## config.mk

```make
export PLATFORM = asap7
export DESIGN_NAME = eth_udprx
export DESIGN_NICKNAME = d
export VERILOG_FILES = /design/src/rtl/eth_pkg.sv /design/src/rtl/eth_crc32_nibble.sv /design/src/rtl/eth_udprx.sv
export SDC_FILE = /design/constraint.sdc
export NUM_CORES = 1
export LEC_CHECK = 0
export BUFFER_PORTS_ARGS = -buffer_cell BUFx2_ASAP7_75t_R
export CELL_PAD_IN_SITES_DETAIL_PLACEMENT = 1
export CELL_PAD_IN_SITES_GLOBAL_PLACEMENT = 2
export CORE_ASPECT_RATIO = 1.5
export CORE_MARGIN = 1
export CORE_UTILIZATION = 44
export CORNER = TC
export DETAILED_ROUTE_END_ITERATION = 7
export GPL_TIMING_DRIVEN = 0
export PLACE_DENSITY_LB_ADDON = 0.1
export SLEW_MARGIN = 25
export SYNTH_ARGS = -nofsm -noshare
export SYNTH_HDL_FRONTEND = slang
export SYNTH_SLANG_ARGS = --single-unit
```

## constraint.sdc

```tcl
# times in ps, capacitances in fF
create_clock -name eth_rx_clk -period 1330 [get_ports eth_rx_clk]
set_clock_uncertainty 15 [all_clocks]
set_input_delay 332.5 -clock eth_rx_clk [delete_from_list [all_inputs] [get_ports eth_rx_clk]]
set_output_delay 332.5 -clock eth_rx_clk [all_outputs]
set_load 2 [all_outputs]
```

## src/rtl/eth_pkg.sv

```systemverilog
// eth_pkg: shared Ethernet/IPv4/UDP constants, CRC-32 constants and receive state type
package eth_pkg;
  localparam logic [15:0] ETH_HDR_LEN = 16'd14;
  localparam logic [15:0] IP_HDR_LEN = 16'd20;
  localparam logic [15:0] UDP_HDR_LEN = 16'd8;
  localparam logic [15:0] HDR_TOTAL = 16'd42;
  localparam logic [15:0] ETHERTYPE_IPV4 = 16'h0800;
  localparam logic [7:0] IP_PROTO_UDP = 8'h11;
  localparam logic [31:0] CRC32_POLY = 32'h04C11DB7;
  localparam logic [31:0] CRC32_RESIDUE = 32'hC704DD7B;
  typedef enum logic [2:0] {IDLE, PREAMBLE, HEADER, PAYLOAD, TAIL, CHECK, DROP} rx_state_t;
endpackage

```

## src/rtl/eth_crc32_nibble.sv

```systemverilog
// eth_crc32_nibble: next CRC-32 register value after four data bits, bit 0 first
// ports: crc_i current register, data_i MII nibble, crc_o updated register
module eth_crc32_nibble
  import eth_pkg::*;
(
  input  logic [31:0] crc_i,
  input  logic [3:0]  data_i,
  output logic [31:0] crc_o
);
  always_comb begin
    crc_o = crc_i;
    for (int i = 0; i < 4; i++)
      crc_o = {crc_o[30:0], 1'b0} ^ ((crc_o[31] ^ data_i[i]) ? CRC32_POLY : 32'h0);
  end
endmodule

```

## src/rtl/eth_udprx.sv

```systemverilog
// eth_udprx: MII receiver that filters Ethernet/IPv4/UDP frames and streams the UDP payload
// ports: eth_rx_* MII receive pins (eth_rx_clk is the only clock, reset_n async active-low);
//        cfg_* local MAC/IP/port filters; usr_* payload stream, sender info and per-frame
//        good/bad verdict; stat_drop_o saturating count of frames dropped before payload
module eth_udprx
  import eth_pkg::*;
#(
  parameter int MAX_PAYLOAD  = 1472,
  parameter bit ACCEPT_BCAST = 1'b1
) (
  input  logic        eth_rx_clk,
  input  logic        reset_n,
  input  logic [3:0]  eth_rx_data,
  input  logic        eth_rx_dv,
  input  logic        eth_rx_er,
  input  logic [47:0] cfg_ethaddr_i,
  input  logic [31:0] cfg_ipaddr_i,
  input  logic [15:0] cfg_udpport_i,
  output logic [7:0]  usr_data_o,
  output logic        usr_valid_o,
  output logic        usr_sof_o,
  output logic        usr_eof_o,
  output logic [31:0] usr_srcip_o,
  output logic [15:0] usr_srcport_o,
  output logic [15:0] usr_data_len_o,
  output logic        usr_good_o,
  output logic        usr_bad_o,
  output logic [15:0] stat_drop_o
);
  rx_state_t state, state_n;
  logic hi, byte_stb, pay_stb, hdr_fail, drop_inc, verdict_bad, er_seen, trunc, in_frame;
  logic [3:0] n0;
  logic [7:0] rx_byte;
  logic [15:0] cnt, ulen, plen, last_idx, srcport_s;
  logic [31:0] crc, crc_n, srcip_s;
  logic [39:0] sh;
  logic [47:0] win;

  eth_crc32_nibble u_crc (.crc_i(crc), .data_i(eth_rx_data), .crc_o(crc_n));

  // win holds the last six header bytes including the one completing now, so each
  // multi-byte field is checked as a whole on its final byte
  assign in_frame = state inside {HEADER, PAYLOAD, TAIL};
  assign rx_byte = {eth_rx_data, n0};
  assign win = {sh, rx_byte};
  assign plen = ulen - UDP_HDR_LEN;
  assign last_idx = ulen + HDR_TOTAL - UDP_HDR_LEN - 16'd1;

  always_ff @(posedge eth_rx_clk or negedge reset_n)
    if (!reset_n) state <= IDLE;
    else state <= state_n;

  always_comb begin
    state_n = state;
    case (state)
      IDLE: state_n = !eth_rx_dv ? IDLE : eth_rx_data == 4'h5 ? PREAMBLE : DROP;
      PREAMBLE: state_n = !eth_rx_dv ? DROP : eth_rx_data == 4'h5 ? PREAMBLE :
                          eth_rx_data == 4'hD ? HEADER : DROP;
      HEADER: state_n = (!eth_rx_dv || eth_rx_er || (byte_stb && hdr_fail)) ? DROP :
                        (byte_stb && cnt == HDR_TOTAL - 16'd1) ? (ulen == UDP_HDR_LEN ? TAIL : PAYLOAD) :
                        HEADER;
      PAYLOAD: state_n = !eth_rx_dv ? CHECK : (byte_stb && cnt == last_idx) ? TAIL : PAYLOAD;
      TAIL: state_n = eth_rx_dv ? TAIL : CHECK;
      CHECK: state_n = IDLE;
      DROP: state_n = eth_rx_dv ? DROP : IDLE;
      default: state_n = IDLE;
    endcase
  end

  always_comb begin
    byte_stb = in_frame && eth_rx_dv && hi;
    pay_stb = state == PAYLOAD && byte_stb;
    drop_inc = state_n == DROP && state != DROP;
    verdict_bad = er_seen || hi || trunc || cnt < ulen + HDR_TOTAL - UDP_HDR_LEN + 16'd4 ||
                  crc != CRC32_RESIDUE;
    hdr_fail = (cnt == 16'd5 && win != cfg_ethaddr_i && !(ACCEPT_BCAST && &win)) ||
               (cnt == ETH_HDR_LEN - 16'd1 && win[15:0] != ETHERTYPE_IPV4) ||
               (cnt == ETH_HDR_LEN && rx_byte != 8'h45) ||
               (cnt == ETH_HDR_LEN + 16'd7 && win[13:0] != 14'd0) ||
               (cnt == ETH_HDR_LEN + 16'd9 && rx_byte != IP_PROTO_UDP) ||
               (cnt == ETH_HDR_LEN + 16'd19 && win[31:0] != cfg_ipaddr_i) ||
               (cnt == ETH_HDR_LEN + IP_HDR_LEN + 16'd3 && win[15:0] != cfg_udpport_i) ||
               (cnt == ETH_HDR_LEN + IP_HDR_LEN + 16'd5 &&
                (win[15:0] < UDP_HDR_LEN || win[15:0] > 16'(MAX_PAYLOAD) + UDP_HDR_LEN));
  end

  always_ff @(posedge eth_rx_clk or negedge reset_n)
    if (!reset_n) begin
      usr_data_o <= '0;
      usr_valid_o <= 1'b0;
      usr_sof_o <= 1'b0;
      usr_eof_o <= 1'b0;
      usr_srcip_o <= '0;
      usr_srcport_o <= '0;
      usr_data_len_o <= '0;
      usr_good_o <= 1'b0;
      usr_bad_o <= 1'b0;
      stat_drop_o <= '0;
      hi <= 1'b0;
      n0 <= '0;
      cnt <= '0;
      ulen <= '0;
      crc <= '1;
      sh <= '0;
      srcip_s <= '0;
      srcport_s <= '0;
      er_seen <= 1'b0;
      trunc <= 1'b0;
    end else begin
      usr_valid_o <= pay_stb;
      usr_sof_o <= pay_stb && cnt == HDR_TOTAL;
      usr_eof_o <= pay_stb && cnt == last_idx;
      usr_good_o <= state == CHECK && !verdict_bad;
      usr_bad_o <= state == CHECK && verdict_bad;
      if (pay_stb) usr_data_o <= rx_byte;
      if (drop_inc && stat_drop_o != 16'hFFFF) stat_drop_o <= stat_drop_o + 16'd1;
      if (state == PREAMBLE) begin
        hi <= 1'b0;
        cnt <= '0;
        crc <= '1;
        er_seen <= 1'b0;
        trunc <= 1'b0;
      end else if (in_frame && eth_rx_dv) begin
        crc <= crc_n;
        hi <= !hi;
        er_seen <= er_seen || eth_rx_er;
        if (!hi) n0 <= eth_rx_data;
        if (byte_stb) begin
          cnt <= cnt + 16'd1;
          sh <= win[39:0];
        end
        if (byte_stb && state == HEADER) begin
          if (cnt == ETH_HDR_LEN + 16'd15) srcip_s <= win[31:0];
          if (cnt == ETH_HDR_LEN + IP_HDR_LEN + 16'd1) srcport_s <= win[15:0];
          if (cnt == ETH_HDR_LEN + IP_HDR_LEN + 16'd5) ulen <= win[15:0];
          if (cnt == HDR_TOTAL - 16'd1) begin
            usr_srcip_o <= srcip_s;
            usr_srcport_o <= srcport_s;
            usr_data_len_o <= plen;
          end
        end
      end
      if (state == PAYLOAD && !eth_rx_dv) trunc <= 1'b1;
    end
endmodule

```

# After elaboration in Yosys (flattened, before gate mapping)
# Index checks and enable logic that the tools add are counted.
dict set report classes {
  addsub 7
  magnitude_cmp 3
  eq_ne 32
  mux 28
  n_bitwise 10
  reduce_logical 56
}
# op count
set ops {}
lappend ops {{$xor A32 B32 Y32} 4}
lappend ops {{$mux W27} 4}
lappend ops {{$eq A16 B6 Y1 const B} 6}
lappend ops {{$mux W32} 2}
lappend ops {{$eq A16 B4 Y1 const B} 3}
lappend ops {{$eq A16 B5 Y1 const B} 3}
lappend ops {{$mux W16} 3}
lappend ops {{$ne A48 B48 Y1} 1}
lappend ops {{$reduce_and A48 Y1} 1}
lappend ops {{$mux W3} 11}
lappend ops {{$add A16 B1 Y16 const B} 2}
lappend ops {{$ne A32 B32 Y1} 1}
lappend ops {{$ne A32 B32 Y1 const B} 1}
lappend ops {{$sub A16 B4 Y16 const B} 2}
lappend ops {{$logic_and A1 B1 Y1} 23}
lappend ops {{$pmux W3 S6} 1}
lappend ops {{$add A16 B3 Y16 const B} 1}
lappend ops {{$add A16 B6 Y16 const B} 1}
lappend ops {{$eq A16 B16 Y1} 1}
lappend ops {{$eq A16 B3 Y1 const B} 1}
lappend ops {{$gt A16 B11 Y1 const B} 1}
lappend ops {{$lt A16 B16 Y1} 1}
lappend ops {{$lt A16 B4 Y1 const B} 1}
lappend ops {{$ne A16 B12 Y1 const B} 1}
lappend ops {{other kinds (23)} 60}
dict set report totals {
  register_bits 255
  inputBits 104
  output_inout_bits 93
  word_cells 157
}

# Longest topological paths before layout
# Gate-level depths: netlist of run 1.
dict set report logic_depth {
  ltp_word 17
  ltp_mapped 13
  ltp_nobuf 10
}

# Hierarchy
# From an unflattened synthesis of run 1, not the netlist that was laid out.
dict set report unflattened {
  cells_unflattened 1545
  hier_area_um2 225.188
}
# mod n_inst cells_per_inst area_per_inst_um2 seq_area_each_um2
set by_module_without_submodules {}
lappend by_module_without_submodules {eth_udprx 1 1497 217.956 96.665}
lappend by_module_without_submodules {eth_crc32_nibble 1 48 7.232 0.000}

# Worst setup path after synthesis of run 1
# Ideal clock, no wire load.
dict set report synth_timing {
  path_type {in2reg}
  start {in cfg_ethaddr_i[24]}
  end {reg stat_drop_o[0]}
  setup_time_ps 27.4
  t_arrival_ps 678.3
  required_time_ps 1287.6
  slack_ps 609.4
  stages 11
  path_buffers 1
  path_cell_list {XNOR2x2 > OR4x1 > OR5x1 > OR5x1 > OA21x2 > OA211x2 > OA21x2 > OAI22x1 > BUFx2 > OR3x1 > XNOR2x1}
}
dict set report synth_via {
  elab_chain_cells 17
}
# item line_no
set synth_rtl {}
lappend synth_rtl {{start, declared} eth_udprx.sv:16} ;# input logic [47:0] cfg_ethaddr_i,
lappend synth_rtl {{$ne A48 B48 Y1} eth_udprx.sv:76} ;# hdr_fail = (cnt == 16'd5 && win != cfg_ethaddr_i && !(ACCEPT_BCAST && &win)) ||
lappend synth_rtl {{$logic_and A1 B1 Y1 (2 in series)} eth_udprx.sv:76}
lappend synth_rtl {{$logic_or A1 B1 Y1} eth_udprx.sv:76}
lappend synth_rtl {{$logic_or A1 B1 Y1} eth_udprx.sv:77} ;# (cnt == ETH_HDR_LEN - 16'd1 && win[15:0] != ETHERTYPE_IPV4) ||
lappend synth_rtl {{$logic_or A1 B1 Y1} eth_udprx.sv:78} ;# (cnt == ETH_HDR_LEN && rx_byte != 8'h45) ||
lappend synth_rtl {{$logic_or A1 B1 Y1} eth_udprx.sv:79} ;# (cnt == ETH_HDR_LEN + 16'd7 && win[13:0] != 14'd0) ||
lappend synth_rtl {{$logic_or A1 B1 Y1} eth_udprx.sv:80} ;# (cnt == ETH_HDR_LEN + 16'd9 && rx_byte != IP_PROTO_UDP) ||
lappend synth_rtl {{$logic_or A1 B1 Y1} eth_udprx.sv:81} ;# (cnt == ETH_HDR_LEN + 16'd19 && win[31:0] != cfg_ipaddr_i) ||
lappend synth_rtl {{$logic_or A1 B1 Y1} eth_udprx.sv:82} ;# (cnt == ETH_HDR_LEN + IP_HDR_LEN + 16'd3 && win[15:0] != cfg_udpport_i) ||
lappend synth_rtl {{$logic_and A1 B1 Y1} eth_udprx.sv:59} ;# HEADER: state_n = (!eth_rx_dv || eth_rx_er || (byte_stb && hdr_fail)) ? DROP :
lappend synth_rtl {{$logic_or A1 B1 Y1} eth_udprx.sv:59}
lappend synth_rtl {{$mux W3} eth_udprx.sv:59}
lappend synth_rtl {{$pmux W3 S6} eth_udprx.sv:55} ;# case (state)
lappend synth_rtl {{$eq A3 B3 Y1} eth_udprx.sv:73} ;# drop_inc = state_n == DROP && state != DROP;
lappend synth_rtl {{$logic_and A1 B1 Y1} eth_udprx.sv:73}
lappend synth_rtl {{$logic_and A1 B1 Y1} eth_udprx.sv:116} ;# if (drop_inc && stat_drop_o != 16'hFFFF) stat_drop_o <= stat_drop_o + 16'd1;
lappend synth_rtl {{end signal, assigned} eth_udprx.sv:116}
lappend synth_rtl {{end, declared} eth_udprx.sv:28} ;# output logic [15:0] stat_drop_o
# Every way passes these cells.
# A chain may end at the register's enable or synchronous reset.

# Worst setup path after layout of run 1
dict set report layout_timing {
  start {in eth_rx_data[2]}
  end {reg stat_drop_o[0]}
}
dict set report layout_via {
  elab_chain_cells 17
  elab_cells_between_ends 42
  classes_between {order compare (2); eq/ne (9); mux (7); reduce/logical (24)}
}
# item line_no
set layout_rtl {}
lappend layout_rtl {{start, declared} eth_udprx.sv:13} ;# input logic [3:0] eth_rx_data,
lappend layout_rtl {{$ne A48 B48 Y1 / $reduce_and A48 Y1 (equally long branches)} eth_udprx.sv:76}
lappend layout_rtl {{$logic_and A1 B1 Y1 / $logic_not A1 Y1 (equally long branches)} eth_udprx.sv:76}
lappend layout_rtl {{$logic_and A1 B1 Y1} eth_udprx.sv:76}
lappend layout_rtl {{$logic_or A1 B1 Y1} eth_udprx.sv:76}
lappend layout_rtl {{$logic_or A1 B1 Y1} eth_udprx.sv:77}
lappend layout_rtl {{$logic_or A1 B1 Y1} eth_udprx.sv:78}
lappend layout_rtl {{$logic_or A1 B1 Y1} eth_udprx.sv:79}
lappend layout_rtl {{$logic_or A1 B1 Y1} eth_udprx.sv:80}
lappend layout_rtl {{$logic_or A1 B1 Y1} eth_udprx.sv:81}
lappend layout_rtl {{$logic_or A1 B1 Y1} eth_udprx.sv:82}
lappend layout_rtl {{$logic_and A1 B1 Y1} eth_udprx.sv:59}
lappend layout_rtl {{$logic_or A1 B1 Y1} eth_udprx.sv:59}
lappend layout_rtl {{$mux W3} eth_udprx.sv:59}
lappend layout_rtl {{$pmux W3 S6 (*)} eth_udprx.sv:55}
lappend layout_rtl {{$eq A3 B3 Y1 (*)} eth_udprx.sv:73}
lappend layout_rtl {{$logic_and A1 B1 Y1 (*)} eth_udprx.sv:73}
lappend layout_rtl {{$logic_and A1 B1 Y1 (*)} eth_udprx.sv:116}
# Every way passes the cells marked *; elsewhere a longest branch is shown, timed or not.

==> results.py, run 1 <==
metrics = {
    "route": {
        "vias": 15828,
        "route.detailed.drc": 0,
        "wirelength_mm": 5.84,
        "drt_iter0_markers": 332,
        "wl_per_cell_um": 2.64,
        "drt-vias-per-instance": 7.15,
        "postRouteAntennaNets": 0,
        "firstDrtPassIters": 5,
    },
    "grt": {
        "grt_pass1_wl_mm": 8.70,
        "overflow": 0,
        "grt_pass1_vias": 14899,
        "grt_max_degree": 67,
        "grt_usage_pct": 11.5,
    },
    "worst_setup_path": {
        "crit-reg2reg-launch": "sh[5]",
        "arrival_ps": 767,
        "critPathLaunch": "eth_rx_data[2]",
        "crit_path_end": "stat_drop_o[0]",
        "crit_path_end_kind": "flop",
        "crit_top_cell": "BUFx2",
        "regToRegEndpoint": "stat_drop_o[0]",
        "worstPathMaxFanout": 10,
        "crit_path_top_delay_cell": "BUFx2",
        "critical_path_class": "in -> reg",
        "path_cells": "BUFx2, BUFx2, OAI22x1, OR5x1, OR4x1, AO221x1, AO21x1, OA21x2, OAI22x1, BUFx2, OR3x1, XNOR2x1",
        "reg2regPathDepth": 12,
        "required_ps": 1380,
        "crit_cells": 12,
        "slowest_delay_ps": 54,
        "critical-path-top-delay-family": "compound AO/OA/AOI/OAI gates",
        "ff2ff_setup_slack_ps": 761,
        "cp-start-kind": "input pin",
        "crit_buf_inv": 3,
    },
    "yosys": {
        "synth_top_area_cell": "DFFASRHQNx1",
        "yosysUniqueCellTypes": 40,
        "seq_area_frac_synth_pct": 43.0,
        "syn_area_um2": 225,
        "ys_seq_elements": 255,
        "yosysWarningCount": 1,
        "synth_area_leaders": "DFFASRHQNx1 (43%), XNOR2x2 (11%), AOI21x1 (4.8%)",
        "synth_top_area_share_pct": 43.0,
        "ys_async_sr_fraction_pct": 100,
        "synthFlopType": "DFFASRHQNx1",
        "netlist_top_cells_count": "DFFASRHQNx1 (255), XNOR2x2 (149), INVx1 (147), BUFx2 (115), NAND2x1 (113)",
        "synth.most_common_cell": "DFFASRHQNx1",
        "syn_area_per_cell_um2": 0.147,
        "syn_inst": 1530,
    },
    "floorplanning": {
        "start_util_pct": 44.4,
        "core_area_um2": 507,
        "rows": 102,
        "dieArea_um2": 607,
        "ioPinCount": 197,
        "chipWidth_um": 20.5,
        "chipHeight_um": 29.7,
    },
    "clocking": {
        "post-cts-setup-buffer-count": 0,
        "clk_pin_slew_worst_paths_ps": 21,
        "cts_buffers": 15,
        "cts_root_buffer": "BUFx8",
        "cts_max_level": 1,
        "cts.sinks": 255,
        "cts.path.max_buffers": 3,
        "hold_buffers": 0,
        "clk_latency_ps": 86,
        "ctsResizeCount": 0,
        "cts_tree": "done",
    },
    "place": {
        "port_buffers": 196,
        "pre_cts_ws_ps": 527,
        "dpl.hpwl_mm": 4.54,
        "gp_congestion": 0.581,
    },
    "pwr": {
        "power_density_nw_per_um2": 3170,
        "leakage_nw": 215,
        "total_power_uw": 837,
        "vdd_drop_max_uv": 1710,
    },
    "layout": {
        "drive_gt1_share_pct": 38.3,
        "antennaDiodeCount": 0,
        "area_growth_pct": 17.4,
        "layout.nets": 2105,
        "fill_cells": 3477,
    },
    "timing": {
        "slew_viol_final": 0,
        "fmax_ghz": 1.40,
        "finalCriticalPeriod_ps": 716,
        "setup_tns_ps": 0,
        "rsz0062_at_grt": "no",
        "fin_ws_ps": 614,
        "hold_violations": 0,
        "finalCritPeriodShare_pct": 53.9,
        "worstMarginPinSlew_ps": 162,
        "setup_viol": 0,
        "slew_headroom_pct": 49.2,
        "hold_ws_ps": 44.5,
    },
    "run": {
        "drv_cap": 0,
    },
    "min_path": {
        "min_path_type": "reg -> reg",
    },
    "run_status": {
        "status": "finished, final reports clean",
    },
}
## worst reg2reg max path, stage delays in order, from the launching register on
cell         delay, ps
DFFASRHQNx1         62
BUFx2               50
XNOR2x2             47
OR4x1               46
OR5x1               54
OR4x1               48
AO221x1             36
AO21x1              26
OA21x2              28
OAI22x1             33
BUFx2               47
OR3x1               33
XNOR2x1             25
## flip-flops by register name (all words and copies together) (netlist names), 32 cells and up
signal,cells
crc,32
usr_srcip_o,32
srcip_s,32
sh,40
## per-layer routing
metal  track usage (%)  wire length (µm)  part of all wire (%)
M2                25.4              2110                    36
M3                25.7              3110                    53
M4                2.48               477                   8.2
M5                1.99               136                   2.3
M6                   0                 0                     0
M7                   0                 0                     0
## logic make-up after synthesis
group	Yosys count	share of synthesized area [%]
compound gates	306	15.3
fa+ha+maj	3	0.175
simple gates	507	20.9
buf+inv	265	6.78
flops	255	43.0
xor+xnor	193	13.8
other cells	1	0.0194
## stage by stage
| step | area [µm²] | std cells | util, % |
|---|---|---|---|
| 3_5_place_dp | 258 | 2188 | 50.9 |
| 2_1_floorplan | 236 | 1784 | - |
| 5_1_grt | 264 | 2213 | 52.1 |
| 6_report | 264 | 2213 | 52.1 |
| 3_3_place_gp | 256 | 2184 | 50.5 |
| 4_1_cts | 264 | 2213 | 52.1 |
## area by class of cell
type / instances / area (µm²) / share of cell area (%)
Tie cell: 255 / 11.2 / 4.22
Tap cell: 204 / 5.95 / 2.25
Sequential cell: 255 / 96.7 / 36.6
Clock inverter: 2 / 0.394 / 0.149
Inverter: 147 / 6.43 / 2.43
Buffer: 118 / 8.82 / 3.34
Multi-Input combinational cell: 1009 / 113 / 42.8
Timing Repair Buffer: 200 / 16.1 / 6.11
Clock buffer: 23 / 5.60 / 2.12
## report_power, final
| part | internal (mW) | leakage, nW | switching [mW] |
|---|---|---|---|
| clock network | 0.0877 | 8.71 | 0.0800 |
| logic | 0.189 | 163 | 0.204 |
| registers | 0.240 | 44.0 | 0.0360 |
| total | 0.517 | 215 | 0.320 |
## cell usage in the layout, fill, tap and decap left out, drive strengths merged, types with 4 or more instances in the layout
cell type / n
OR4: 54
OA211: 9
XNOR2: 158
OR5: 28
TIEHI: 255
AO22: 7
AND2: 104
XOR2: 35
AND4: 24
OAI22: 8
DFFASRHQN: 255
AO21: 57
AO221: 5
BUF: 341
NOR2: 32
INV: 148
AND3: 78
AOI21: 92
OA21: 95
OAI21: 8
OR3: 44
AOI211: 4
OR2: 18
AND5: 8
AOI22: 9
NAND2: 113
## worst min path at each step
stage                  start            end  slack (ps)  cells past startpoint
2_1_floorplan        crc[17]        crc[21]          43                      1
3_3_place_gp    srcport_s[1]   srcport_s[1]          45                      1
3_5_place_dp   srcport_s[12]  srcport_s[12]          46                      1
4_1_cts        srcport_s[15]  srcport_s[15]          45                      1
5_1_grt        srcport_s[12]  srcport_s[12]          46                      1
6_report       srcport_s[12]  srcport_s[12]          45                      1
No activity file was read; power rests on OpenSTA's default activity.
==> run 2, diff against run 1 <==
--- a/config.mk
+++ b/config.mk
@@ -10,7 +10,7 @@
 export CELL_PAD_IN_SITES_GLOBAL_PLACEMENT = 2
 export CORE_ASPECT_RATIO = 1.5
 export CORE_MARGIN = 1
-export CORE_UTILIZATION = 44
+export CORE_UTILIZATION = 37
 export CORNER = TC
 export DETAILED_ROUTE_END_ITERATION = 7
 export GPL_TIMING_DRIVEN = 0
==> constraint.sdc (replaced) <==
# times in ps, capacitances in fF
create_clock -name eth_rx_clk -period 625 [get_ports eth_rx_clk]
set_clock_uncertainty 15 [all_clocks]
set_input_delay 156.25 -clock eth_rx_clk [delete_from_list [all_inputs] [get_ports eth_rx_clk]]
set_output_delay 156.25 -clock eth_rx_clk [all_outputs]
set_load 2 [all_outputs]
==> results.py, run 2 (synthesis results as in run 1) <==
metrics = {
    "run_status": {
        "status": "finished, final reports clean",
    },
    "pwr": {
        "leakage_nw": 215,
        "vdd_drop_max_uv": 3130,
        "power_density_nw_per_um2": 6710,
    },
    "route": {
        "drt_iter0_markers": 304,
        "drt-vias-per-instance": 7.07,
        "route.detailed.drc": 0,
        "wirelength_mm": 6.10,
        "wl_per_cell_um": 2.73,
        "postRouteAntennaNets": 0,
        "vias": 15765,
        "firstDrtPassIters": 4,
    },
    "layout": {
        "layout.nets": 2105,
        "fill_cells": 3851,
        "mostFrequentLayoutCells": "BUFx2 (314), DFFASRHQNx1 (255), TIEHIx1 (255)",
        "utilization_pct": 43.9,
        "largest_register": "sh",
        "final_common_cell": "BUFx2",
        "largest_reg_flops": 40,
        "drive_gt1_share_pct": 38.3,
        "area_growth_pct": 17.5,
        "antennaDiodeCount": 0,
    },
    "timing": {
        "slew_headroom_pct": 48.9,
        "setup_tns_ps": 0,
        "rsz0062_at_grt": "no",
        "hold_ws_ps": 44.9,
        "fmax_ghz": 1.80,
        "finalCriticalPeriod_ps": 555,
        "slew_viol_final": 0,
        "worstMarginPinSlew_ps": 163,
        "finalCritPeriodShare_pct": 88.8,
        "setup_viol": 0,
        "hold_violations": 0,
    },
    "floorplanning": {
        "ioPinCount": 197,
        "start_util_pct": 37.4,
        "chipWidth_um": 22.1,
        "core_area_um2": 602,
        "rows": 111,
        "dieArea_um2": 713,
        "chipHeight_um": 32.2,
    },
    "worst_setup_path": {
        "crit-reg2reg-launch": "sh[5]",
        "cp-start-kind": "input pin",
        "arrival_ps": 602,
        "regToRegEndpoint": "stat_drop_o[0]",
        "critical-path-top-delay-family": "buffers and inverters",
        "path_cells": "BUFx2, BUFx2, INVx1, OR5x1, OR4x1, OA21x2, OA21x2, OA211x2, OA21x2, OAI22x1, BUFx2, OR3x1, XNOR2x1",
        "reg2regPathDepth": 12,
        "required_ps": 671,
        "critical_path_class": "in -> reg",
        "crit_path_top_delay_cell": "OR5x1",
        "slowest_delay_ps": 53,
        "crit_path_end_kind": "flop",
        "worstPathMaxFanout": 10,
        "crit_buf_inv": 4,
        "ff2ff_setup_slack_ps": 72,
    },
    "clocking": {
        "cts.sinks": 255,
        "cts_root_buffer": "BUFx8",
        "post-cts-setup-buffer-count": 0,
        "hold_buffers": 0,
        "clk_latency_ps": 86,
        "cts_buffers": 15,
        "cts.path.max_buffers": 3,
        "clk_pin_slew_worst_paths_ps": 16,
        "ctsResizeCount": 0,
        "cts_tree": "done",
        "cts_max_level": 1,
    },
    "min_path": {
        "holdPathEnd": "srcport_s[15]",
        "min_from": "srcport_s[15]",
        "hold_path_depth": 1,
        "min_path_type": "reg -> reg",
    },
    "grt": {
        "grt_pass1_vias": 15058,
        "grt_max_degree": 64,
        "grt_usage_pct": 10.2,
        "overflow": 0,
        "grt_pass1_wl_mm": 8.99,
    },
    "place": {
        "port_buffers": 196,
        "dpl.hpwl_mm": 4.74,
        "gp_congestion": 0.573,
    },
    "run": {
        "drv_cap": 0,
    },
}
==> run 2: cell types whose count changed in the layout (fill, tap and decap cells not counted), sizes merged <==
cell	change
INV	+1
BUF	-1
==> run 2: worst register-to-register path: stages (launching register included) <==
cell and delay [ps]:
DFFASRHQNx1 62, BUFx2 46, XNOR2x2 47, OR4x1 38, OR5x1 52, OR4x1 49
AO221x1 37, AO21x1 27, OA21x2 28, OAI22x1 32, BUFx2 47, OR3x1 31
XNOR2x1 24
==> run 2: worst max path at each step <==
stage | startpoint | to | depth (start not counted)
5_1_grt | eth_rx_data[3] | stat_drop_o[0] | 13
3_3_place_gp | reset_n | crc[3] | 1
2_1_floorplan | cfg_ethaddr_i[24] | stat_drop_o[0] | 11
6_report | eth_rx_data[3] | stat_drop_o[0] | 13
4_1_cts | eth_rx_data[3] | stat_drop_o[0] | 13
3_5_place_dp | eth_rx_data[3] | stat_drop_o[0] | 13
==> run 2: power by group <==
group | total [mW] | switching [mW] | internal [mW]
combinational | 0.839 | 0.436 | 0.403
clock | 0.349 | 0.172 | 0.177
sequential | 0.587 | 0.0773 | 0.510
==> run 2: per-layer routing <==
metal,part of all wire (%),up-vias,wire length [µm],GRT usage (%)
M7,0,-,0,0
M6,0,0,0,0
M5,3.0,2,186,2.14
M4,5.7,142,345,1.52
M3,54,663,3270,23.1
M2,38,9195,2300,22.3
M1,-,5763,-,-
==> run 2: area by class of cell <==
class	count	area (µm²)	share of cell area, %
clock buffers	22	5.25	1.99
tie cells	255	11.2	4.22
inverters	147	6.43	2.43
well taps	222	6.47	2.45
flip-flops and latches	255	96.7	36.6
repair buffers	200	16.1	6.10
clock inverters	3	0.496	0.187
plain buffers	118	8.82	3.34
multi-input cells	1009	113	42.7
==> run 2: per-stage QoR <==
| step | total power [mW] | instances | cell area, µm² | setup slack, ps |
|---|---|---|---|---|
| detailed placement | 1.44 | 2206 | 259 | -18.8 |
| CTS | 1.79 | 2231 | 264 | 74.1 |
| global route | 1.84 | 2231 | 264 | 59.7 |
| global placement | 1.43 | 2202 | 257 | -287 |
| finish | 1.78 | 2231 | 264 | 69.7 |
| floorplan | 1.27 | 1784 | 236 | 80.6 |
==> run 3, diff against run 2 <==
--- a/config.mk
+++ b/config.mk
@@ -9,7 +9,7 @@
 export CELL_PAD_IN_SITES_DETAIL_PLACEMENT = 1
 export CELL_PAD_IN_SITES_GLOBAL_PLACEMENT = 2
 export CORE_ASPECT_RATIO = 1.5
-export CORE_MARGIN = 1
+export CORE_MARGIN = 1.2
 export CORE_UTILIZATION = 37
 export CORNER = TC
 export DETAILED_ROUTE_END_ITERATION = 7
==> results.py, run 3 (synthesis results as in run 1) <==
metrics = {
    "clocking": {
        "clk_pin_slew_worst_paths_ps": 16,
        "cts_buffers": 15,
        "post-cts-setup-buffer-count": 0,
        "ctsResizeCount": 0,
        "cts.path.max_buffers": 3,
        "cts_root_buffer": "BUFx8",
        "cts_max_level": 1,
        "hold_buffers": 0,
        "cts_tree": "done",
        "clk_latency_ps": 87,
        "cts.sinks": 255,
    },
    "worst_setup_path": {
        "critical-path-top-delay-family": "buffers and inverters",
        "cp-start-kind": "input pin",
        "crit-reg2reg-launch": "sh[5]",
        "worstPathMaxFanout": 10,
        "crit_path_end_kind": "flop",
        "required_ps": 673,
        "crit_buf_inv": 4,
        "arrival_ps": 597,
        "crit_path_top_delay_cell": "OR5x1",
        "slowest_delay_ps": 52,
        "critical_path_class": "in -> reg",
        "ff2ff_setup_slack_ps": 77,
        "regToRegEndpoint": "stat_drop_o[0]",
        "reg2regPathDepth": 12,
        "path_cells": "BUFx2, BUFx2, INVx1, OR5x1, OR4x1, OA21x2, OA21x2, OA211x2, OA21x2, OAI22x1, BUFx2, OR3x1, XNOR2x1",
    },
    "pwr": {
        "p_sw_uw": 683,
        "leakage_nw": 214,
        "comb_power_share_pct": 47.7,
        "power.internal_mw": 1.07,
        "p_clk_share_pct": 18.9,
        "vdd_drop_max_uv": 2390,
        "switching_share_pct": 38.9,
        "power_density_nw_per_um2": 6650,
        "total_power_mw": 1.76,
        "pwr-share-seq_pct": 33.4,
    },
    "route": {
        "drt_iter0_markers": 279,
        "wirelength_mm": 6.18,
        "postRouteAntennaNets": 0,
        "drt-vias-per-instance": 7.10,
        "wl_m3_mm": 3.34,
        "dr_wl_m4_um": 324,
        "vias": 15832,
        "wl_m2_mm": 2.34,
        "route.detailed.drc": 0,
        "wl_per_cell_um": 2.77,
        "firstDrtPassIters": 4,
    },
    "run_status": {
        "status": "finished, final reports clean",
    },
    "timing": {
        "setup_viol": 0,
        "finalCriticalPeriod_ps": 549,
        "fin_ws_ps": 76.3,
        "hold_violations": 0,
        "slew_viol_final": 0,
        "worstMarginPinSlew_ps": 144,
        "finalCritPeriodShare_pct": 87.8,
        "fmax_ghz": 1.82,
        "slew_headroom_pct": 55.1,
        "setup_tns_ps": 0,
        "rsz0062_at_grt": "no",
        "hold_ws_ps": 44.3,
    },
    "floorplanning": {
        "dieArea_um2": 734,
        "ioPinCount": 197,
        "core_area_um2": 602,
        "start_util_pct": 37.4,
        "chipWidth_um": 22.5,
        "rows": 111,
        "chipHeight_um": 32.6,
    },
    "grt": {
        "grt_pass1_wl_mm": 9.18,
        "overflow": 0,
        "grt_pass1_vias": 15184,
        "grt_usage_pct": 9.98,
        "grt_max_degree": 62,
    },
    "place": {
        "port_buffers": 196,
        "pre_cts_ws_ps": -13.1,
        "dp_cells": 2206,
        "gp_congestion": 0.558,
        "dpl.hpwl_mm": 4.78,
    },
    "min_path": {
        "min_from": "srcport_s[8]",
        "min_path_type": "reg -> reg",
        "hold_path_depth": 1,
        "holdPathEnd": "srcport_s[8]",
    },
    "layout": {
        "area_growth_pct": 17.4,
        "final_common_cell": "BUFx2",
        "layout.nets": 2105,
        "mostFrequentLayoutCells": "BUFx2 (314), DFFASRHQNx1 (255), TIEHIx1 (255)",
        "largest_register": "sh",
        "antennaDiodeCount": 0,
        "drive_gt1_share_pct": 38.3,
        "fin_cells": 2230,
        "largest_reg_flops": 40,
        "fill_cells": 3793,
    },
    "run": {
        "drv_cap": 0,
    },
}
## run 3: cell types whose count changed in the layout (fill, tap and decap cells not counted)
| cell | previous run | this run |
|---|---|---|
| BUFx10 | 2 | 0 |
| BUFx8 | 5 | 4 |
| CKINVDCx10 | 0 | 1 |
| CKINVDCx8 | 1 | 0 |
| INVx3 | 1 | 3 |
| INVx4 | 0 | 1 |
| INVx5 | 1 | 0 |
## run 3: area by class of cell
class / count / area (µm²) / area share (%)
inverters: 147 / 6.43 / 2.44
clock inverters: 5 / 0.656 / 0.249
multi-input cells: 1009 / 113 / 42.8
repair buffers: 200 / 16.1 / 6.11
tie cells: 255 / 11.2 / 4.23
clock buffers: 19 / 4.67 / 1.77
flip-flops and latches: 255 / 96.7 / 36.6
well taps: 222 / 6.47 / 2.45
plain buffers: 118 / 8.82 / 3.34
## run 3: power by group through the flow
| stage | sequential, mW | clock, mW | combinational [mW] |
|---|---|---|---|
| global route | 0.593 | 0.354 | 0.876 |
| CTS | 0.588 | 0.340 | 0.842 |
| finish | 0.587 | 0.332 | 0.837 |
| global placement | 0.601 | 0 | 0.829 |
| detailed placement | 0.598 | 0 | 0.838 |
| floorplan | 0.580 | 0 | 0.687 |
## run 3: worst max path at each step
stage	start	endpoint	cells after the start
floorplan	cfg_ethaddr_i[24]	stat_drop_o[0]	11
global placement	reset_n	crc[18]	1
detailed placement	eth_rx_data[3]	stat_drop_o[0]	13
CTS	ulen[1]	stat_drop_o[11]	12
global route	sh[5]	stat_drop_o[0]	12
finish	eth_rx_data[3]	stat_drop_o[0]	13
## run 3: stage by stage
stage / utilization (%) / cell area (µm²)
final: 43.8 / 264
after global routing: 43.8 / 264
after CTS: 43.8 / 264
after detailed placement: 43.0 / 259
after global placement: 42.7 / 257
after floorplan: - / 236
## run 3: metal layers
metal	track usage (%)	vias up	share of wire (%)
M1	-	5760	-
M5	2.08	0	3.0
M7	0	-	0
M3	22.7	623	54
M4	1.40	140	5.2
M6	0	0	0
M2	21.8	9309	38
